[src/rtl/stream_cmd_pkg.sv]
// Op codes, command nibbles, FSM encoding and elaboration helpers shared by
// the stream command master and its timer.
package stream_cmd_pkg;

  typedef enum logic [1:0] {
    OP_ILL  = 2'b00,
    OP_WR   = 2'b01,
    OP_RD   = 2'b10,
    OP_CONV = 2'b11
  } op_e;

  localparam logic [3:0] NIB_WR   = 4'h1;
  localparam logic [3:0] NIB_RD   = 4'h2;
  localparam logic [3:0] NIB_CONV = 4'h3;

  typedef enum logic [2:0] {
    S_IDLE,
    S_CMD_HI,
    S_CMD_GAP,
    S_DAT_HI,
    S_DAT_GAP,
    S_WAIT_CONV,
    S_RESP
  } state_e;

  localparam int TMR_W = 16;

  // Phase lengths below 2 would let the controller miss a level, so clamp.
  function automatic logic [TMR_W-1:0] clamp_len(input int v, input int hi);
    int c;
    c = (v < 2) ? 2 : ((v > hi) ? hi : v);
    return TMR_W'(c);
  endfunction

  function automatic logic [7:0] cmd_byte(input op_e op, input logic [3:0] sel);
    logic [7:0] b;
    case (op)
      OP_WR:   b = {NIB_WR, sel};
      OP_RD:   b = {NIB_RD, 2'b00, sel[1:0]};
      OP_CONV: b = {NIB_CONV, 2'b00, sel[1:0]};
      default: b = 8'h00;
    endcase
    return b;
  endfunction

endpackage

[src/rtl/cycle_timer.sv]
// Loadable down-counter; done is high during the last cycle of a loaded span.
module cycle_timer
  import stream_cmd_pkg::*;
#(
  parameter int W = TMR_W
) (
  input  logic         clk,
  input  logic         reset_n,
  input  logic         load,
  input  logic [W-1:0] load_val,
  output logic         done
);

  logic [W-1:0] cnt;

  always_ff @(posedge clk or negedge reset_n) begin
    if (!reset_n) begin
      cnt <= '0;
    end else if (load) begin
      cnt <= load_val;
    end else if (cnt != '0) begin
      cnt <= cnt - W'(1);
    end
  end

  assign done = (cnt == W'(1));

endmodule

[src/rtl/stream_cmd_master.sv]
// Host-side initiator: turns one request into the command/data pulse pair on
// the controller's stsink port and reports the outcome as a one-cycle response.
module stream_cmd_master
  import stream_cmd_pkg::*;
#(
  parameter int PULSE_CYC = 2,
  parameter int GAP_CYC   = 2,
  parameter int RD_HOLD   = 4,
  parameter int CONV_TMO  = 1024
) (
  input  logic       clk,
  input  logic       reset_n,
  input  logic       req_valid,
  output logic       req_ready,
  input  logic [1:0] req_op,
  input  logic [3:0] req_sel,
  input  logic [7:0] req_data,
  output logic       stsinkvalid,
  output logic [7:0] stsinkdata,
  output logic       stsourceready,
  input  logic       stsinkready,
  input  logic       stsourcevalid,
  input  logic [7:0] stsourcedata,
  input  logic       conv_done,
  output logic       rsp_valid,
  output logic [7:0] rsp_data,
  output logic       rsp_err
);

  localparam logic [TMR_W-1:0] PULSE_L = clamp_len(PULSE_CYC, 255);
  localparam logic [TMR_W-1:0] GAP_L   = clamp_len(GAP_CYC, 255);
  localparam logic [TMR_W-1:0] RDH_L   = clamp_len(RD_HOLD, 255);
  localparam logic [TMR_W-1:0] TMO_L   = clamp_len(CONV_TMO, 65535);

  state_e            state, state_d;
  op_e               op_q;
  logic [7:0]        data_q;
  logic              accept;
  logic              conv_seen;
  logic              timeout;
  logic              tmr_load;
  logic              tmr_done;
  logic [TMR_W-1:0]  tmr_val;
  logic              sink_valid_d;
  logic [7:0]        sink_data_d;
  logic              unused_sink_ready;

  // The controller never back-pressures a pulse; stsinkready is observed only.
  assign unused_sink_ready = stsinkready;
  assign accept  = req_valid & req_ready;
  assign timeout = (state == S_WAIT_CONV) & tmr_done & ~(conv_seen | conv_done);

  cycle_timer #(.W(TMR_W)) u_timer (
    .clk      (clk),
    .reset_n  (reset_n),
    .load     (tmr_load),
    .load_val (tmr_val),
    .done     (tmr_done)
  );

  always_comb begin
    state_d      = state;
    tmr_load     = 1'b0;
    tmr_val      = PULSE_L;
    sink_valid_d = 1'b0;
    sink_data_d  = stsinkdata;
    case (state)
      S_IDLE: begin
        if (accept) begin
          if (req_op == OP_ILL) begin
            state_d = S_RESP;
          end else begin
            state_d      = S_CMD_HI;
            tmr_load     = 1'b1;
            tmr_val      = PULSE_L;
            sink_valid_d = 1'b1;
            sink_data_d  = cmd_byte(op_e'(req_op), req_sel);
          end
        end
      end
      S_CMD_HI: begin
        if (tmr_done) begin
          state_d  = S_CMD_GAP;
          tmr_load = 1'b1;
          tmr_val  = GAP_L;
        end else begin
          sink_valid_d = 1'b1;
        end
      end
      S_CMD_GAP: begin
        if (tmr_done) begin
          state_d      = S_DAT_HI;
          tmr_load     = 1'b1;
          tmr_val      = (op_q == OP_RD) ? RDH_L : PULSE_L;
          sink_valid_d = 1'b1;
          sink_data_d  = (op_q == OP_WR) ? data_q : 8'h00;
        end
      end
      S_DAT_HI: begin
        if (tmr_done) begin
          state_d  = S_DAT_GAP;
          tmr_load = 1'b1;
          tmr_val  = GAP_L;
        end else begin
          sink_valid_d = 1'b1;
        end
      end
      S_DAT_GAP: begin
        if (tmr_done) begin
          if (op_q == OP_CONV) begin
            state_d  = S_WAIT_CONV;
            tmr_load = 1'b1;
            tmr_val  = TMO_L;
          end else begin
            state_d = S_RESP;
          end
        end
      end
      S_WAIT_CONV: begin
        if (conv_seen || conv_done || tmr_done) state_d = S_RESP;
      end
      S_RESP:  state_d = S_IDLE;
      default: state_d = S_IDLE;
    endcase
  end

  always_ff @(posedge clk or negedge reset_n) begin
    if (!reset_n) begin
      state         <= S_IDLE;
      req_ready     <= 1'b0;
      stsinkvalid   <= 1'b0;
      stsinkdata    <= 8'h00;
      stsourceready <= 1'b0;
      rsp_valid     <= 1'b0;
      rsp_data      <= 8'h00;
      rsp_err       <= 1'b0;
      conv_seen     <= 1'b0;
    end else begin
      state         <= state_d;
      req_ready     <= (state_d == S_IDLE);
      stsinkvalid   <= sink_valid_d;
      stsinkdata    <= sink_data_d;
      stsourceready <= 1'b1;
      rsp_valid     <= (state_d == S_RESP);
      if (accept) begin
        rsp_data <= 8'h00;
        rsp_err  <= (req_op == OP_ILL);
      end else if (state == S_DAT_HI && tmr_done && op_q == OP_RD) begin
        rsp_data <= stsourcedata;
        rsp_err  <= ~stsourcevalid;
      end else if (timeout) begin
        rsp_err <= 1'b1;
      end
      // A completion arriving during the data pulse or gap must not be lost.
      if (accept) begin
        conv_seen <= 1'b0;
      end else if (conv_done && (state inside {S_DAT_HI, S_DAT_GAP, S_WAIT_CONV})) begin
        conv_seen <= 1'b1;
      end
    end
  end

  always_ff @(posedge clk) begin
    if (accept) begin
      op_q   <= op_e'(req_op);
      data_q <= req_data;
    end
  end

endmodule
[config.mk]
export PLATFORM = ihp-sg13g2
export DESIGN_NAME = stream_cmd_master
export DESIGN_NICKNAME = d
export VERILOG_FILES = /design/src/rtl/stream_cmd_pkg.sv /design/src/rtl/cycle_timer.sv /design/src/rtl/stream_cmd_master.sv
export SDC_FILE = /design/constraint.sdc
export NUM_CORES = 1
export LEC_CHECK = 0
export BUFFER_PORTS_ARGS = -buffer_cell sg13g2_buf_2
export CAP_MARGIN = 20
export CORE_MARGIN = 24
export CORE_UTILIZATION = 40
export DETAILED_ROUTE_END_ITERATION = 16
export PLACE_DENSITY_LB_ADDON = 0.2
export SLEW_MARGIN = 30
export SYNTH_ARGS = -nofsm -noshare
export SYNTH_HDL_FRONTEND = slang
export SYNTH_SLANG_ARGS = --single-unit
[constraint.sdc]
create_clock -name clk -period 3.75 [get_ports clk]
set_input_delay 0.75 -clock clk [delete_from_list [all_inputs] [get_ports clk]]
set_output_delay 0.75 -clock clk [all_outputs]
set_load 0.02 [all_outputs]
# Yosys cells after proc, flatten, opt, wreduce, memory -nomap -nowiden
# Index checks and enable logic that the tools add are counted.
word_totals:
  input_bits: 28
  memories: 0
  regBits: 51
  ram_bits: 0
  mem_bits_ro: 0
  wordCells: 90
  latchBits: 0
  out_inout_bits: 21
classes:
  multipliers: 0
  shifts: 0
  div_mod_pow: 0
  reduce_logical: 18
  n_eq_ne: 16
  n_mux: 37
  order_cmp: 0
  addsub: 1
  n_bitwise: 6
op_table:
  columns: ["operator", "count"]
  rows:
  - ["8-bit 2-to-1 mux", 6]
  - ["16-bit 2-to-1 mux", 2]
  - ["3-bit 2-to-1 mux", 9]
  - ["11-bit 2-to-1 mux", 2]
  - ["11-bit one-hot mux with 2 select lines", 1]
  - ["3-bit one-hot mux with 6 select lines", 1]
  - ["6-bit one-hot mux with 3 select lines", 1]
  - ["16-bit by 1-bit == test with 1-bit output (second input constant)", 1]
  - ["8-bit one-hot mux with 2 select lines", 1]
  - ["16-bit nonzero test", 1]
  - ["16-bit by 1-bit subtractor with 16-bit output (second input constant)", 1]
  - ["1-bit 2-to-1 mux", 11]
  - ["3-bit == test (second input constant)", 3]
  - ["2-bit == test (second input constant)", 4]
  - ["2-bit nonzero test", 4]
  - ["3-bit by 2-bit == test with 1-bit output (second input constant)", 2]
  - ["3-bit logical NOT", 2]
  - ["2-bit != test (second input constant)", 3]
  - ["1-bit one-hot mux with 3 select lines", 2]
  - ["3-bit nonzero test", 2]
  - ["2-bit by 1-bit == test with 1-bit output (second input constant)", 2]
  - ["4-bit AND reduction", 1]
  - ["1-bit bitwise AND", 3]
  - ["3-bit by 1-bit == test with 1-bit output (second input constant)", 1]
  - ["8 further kinds", 12]

# Depth between registers and ports, before layout
logic_depth:
  word_depth: 6
  depth_mapped: 8
  ltp_nobuf: 5

# Hierarchy
# From an unflattened synthesis, not the netlist that was laid out.
unflattened:
  hier_cells: 277
  area_unflattened_um2: 4789.7
by_module_without_submodules:
  columns: ["module", "cells_per_inst", "seq_area_each_um2", "area_each_um2", "instances"]
  rows:
  - ["stream_cmd_master", 169, 1714.6, 3091.7, 1]
  - ["cycle_timer", 108, 783.8, 1697.9, 1]

# Worst setup path before layout
# OpenSTA, ideal clock, no wires.
synth_path:
  kind: "input port to flip-flop"
  start: "in req_valid"
  end: "reg stsinkdata[4]"
  path_buffers: 1
  cell_stages: 5
  setup_time_ns: 0.119
  arrival_ns: 1.403
  path_slack_ns: 2.228
  t_required_ns: 3.631
  path_cell_list: "nand2_1 nor4_1 a21oi_2 buf_2 a21o_1"
synth_via:
  elab_chain_len: 3
synth_lines:
  columns: ["element", "line_no", "source"]
  rows:
  - ["start, declared", "stream_cmd_master.sv:13", "input logic req_valid,"]
  - ["1-bit bitwise AND", "stream_cmd_master.sv:50", "assign accept = req_valid & req_ready;"]
  - ["2-bit != test (no line)", null, null]
  - ["4-bit AND reduction (no line)", null, null]
  - ["end signal, assigned", "stream_cmd_master.sv:142", "stsinkdata <= sink_data_d;"]
  - ["end, declared", "stream_cmd_master.sv:19", "output logic [7:0] stsinkdata,"]
# Every way passes these cells.
# A chain may end at the register's enable or synchronous reset.

# Final worst setup path
layout_path:
  start: "in req_valid"
  end: "reg stsinkdata[1]"
# The elaborated chain is that of the path after synthesis.

==> flow_summary.yaml <==
critical_path:
  r2r_end: "rsp_data[3]"
  cp_max_fo: 7
  crit_type: "in2reg"
  r2r-start: "u_timer.cnt[8]"
  endpoint_kind: "flop"
  r2r_slack_ns: 2.21
  arrival_ns: 1.81
  cp-start-kind: "primary input"
  r2r.worst_path.cells: 6
  cp-startpoint: "req_valid"
  required_ns: 3.86
clock_network:
  htreeDepth: 3
  cts_setup_buffers: 0
  cts_made_buffers: 9
  tritoncts: "done"
  clock_latency_ns: 0.24
  cts_max_path_buffers: 2
  clk_pin_slew_worst_paths_ns: 0.05
  cts-root-buf: "buf_4"
  cts-resized-gates: 0
  cts_sinks: 51
  hold_buffers: 0
layout:
  drive_above_1_share: 0.1946
  num-fill-cells: 713
  num_antenna_cells: 0
  finalNonFillerCells: 334
  layout_commonest_cell: "dfrbpq_1"
  mostFrequentLayoutCells: "dfrbpq_1 (51), buf_2 (47), nand2_1 (25)"
  syn2layout_area_growth_pct: 13.37
  final_nets: 359
pwr:
  vdd_ir_drop_max_uv: 2486
  power.leakage_nw: 399.7
  powerDensity_nw_per_um2: 342.4
synthesis:
  ys_ff_latch: 51
  yosysWarnings: 1
  syn_area_um2: 4694
  yosys_most_used_dff: "dfrbpq_1"
  synth_cell_types: 33
  synth_seq_area_share: 0.5323
  synth_area_per_cell_um2: 18.19
  syn_inst: 258
sta:
  period_share: 0.4551
  fin_skew_ns: 0.006891
  drv_slew: 0
  rsz0062_at_grt: "false"
  fmax_mhz: 585.9
  setup_viol_count_final: 0
  drv_fanout: 0
  fin_setup_tns_ns: 0
  hold_viol: 0
  min_period_ns: 1.707
  tightest_slew_ns: 0.4237
  slew_headroom: 0.8310
worst_hold_path:
  hold_depth: 2
  hold_class: "reg2reg"
  min-delay-start: "stsinkdata[5]"
  min_delay_worst_endpoint: "stsinkdata[5]"
routing:
  first_pass_iters: 4
  drc: 0
  wl_per_cell_um: 26.24
  via_per_inst: 6.093
  drtIter0Drc: 117
  drt.antenna.violating_nets: 0
  drt-total-wl_mm: 8.763
  vias: 2035
placed_design:
  gp_congestion: 0.4813
  hpwl_mm: 6.634
  port_buffers: 47
  placed_cells: 320
global_routing:
  grt_pass1_wl_mm: 13.97
  grt_use_total: 0.05188
  grt_start_max_net_pins: 9
  grt-ovfl-total: 0
  grt_pass1_vias: 2208
  antenna_found_initial: 0
floorplan:
  die_area_um2: 24440
  nWellTaps: 0
  start_util: 0.4106
  coreArea_um2: 11430
  die_w_um: 156.3
  row_count: 28
  chipHeight_um: 156.3
  ioPinCount: 49
job:
  max_cap_viol_count: 0
status:
  status: "complete, no violations"
-- sequential cells by signal, indices dropped and copies added, names as in the netlist, 2 cells and up --
| signal | count |
|---|---|
| state | 3 |
| op_q | 2 |
| data_q | 8 |
| rsp_data | 8 |
| stsinkdata | 8 |
| u_timer.cnt | 16 |
-- cell families after synthesis --
| logic type | share of synthesized area |
|---|---|
| simple gates | 0.2227 |
| mux | 0.07731 |
| xor+xnor | 0.01546 |
| other cells | 0.001546 |
| buf+inv | 0.04175 |
| flops | 0.5323 |
| compound gates | 0.1090 |
-- critical path: stages --
cell and delay (ns):
buf_2 0.06, nand2_1 0.12, nor4_1 0.32, a21oi_2 0.14, buf_1 0.16, buf_1 0.14, o21ai_1 0.11
-- cells in the mapped netlist (4+ instances only) --
cell type	n	area (um2)
nand3_1	7	63.50
o21ai_1	24	217.7
a221oi_1	4	58.06
dfrbpq_1	51	2498
nor3_1	15	136.1
inv_1	8	43.55
nor4_2	5	108.9
buf_2	5	45.36
and2_1	10	90.72
a21oi_1	14	127.0
and4_1	4	58.06
nor2b_1	4	36.29
nand4_1	5	54.43
mux2_1	20	362.9
nand2_1	25	181.4
a22oi_1	5	54.24
nand2b_1	9	81.65
nor2_1	17	123.4
-- layer usage --
| metal | share of wire | up-vias | track usage | wire (um) |
|---|---|---|---|---|
| Metal5 | 0 | - | 0 | 0 |
| Metal3 | 0.43 | 19 | 0.07895 | 3768 |
| Metal4 | 0.0071 | 0 | 0 | 62 |
| Metal1 | - | 1091 | - | - |
| Metal2 | 0.56 | 925 | 0.1348 | 4933 |
-- worst max path at each step --
stage                          to  slack, ns  cells past startpoint
floorplan           stsinkdata[4]       2.23                      5
global placement    stsinkdata[0]       1.83                      7
detailed placement  stsinkdata[1]       1.78                      7
CTS                 stsinkdata[1]       2.04                      7
global route        stsinkdata[6]       1.92                      7
finish              stsinkdata[1]       2.04                      7
-- layout make-up --
cell class                      instances  area, um2  share of cell area
Clock inverter                          5      27.22            0.005114
Clock buffer                            9      130.6             0.02455
Multi-Input combinational cell        186       1992              0.3744
Inverter                                8      43.55            0.008183
Tie cell                               11      79.83             0.01500
Sequential cell                        51       2498              0.4695
Timing Repair Buffer                   64      549.8              0.1033
-- stage by stage --
step                setup slack (ns)  hold slack (ns)  instance area, um2  total power, mW    util
global route                   1.923           0.3121                5322            1.935  0.4656
CTS                            2.038           0.2903                5322            1.833  0.4656
floorplan                      2.228           0.2640                4766            1.469       -
global placement               1.827           0.2716                5164            1.611  0.4517
detailed placement             1.781           0.2761                5164            1.616  0.4517
finish                         2.043           0.2866                5322            1.822  0.4656
-- power by group --
group	internal (mW)	switching [mW]
clock network	0.0925	0.121
logic	0.224	0.286
registers	0.993	0.105
total	1.31	0.512
(Power assumes the default switching activity.)
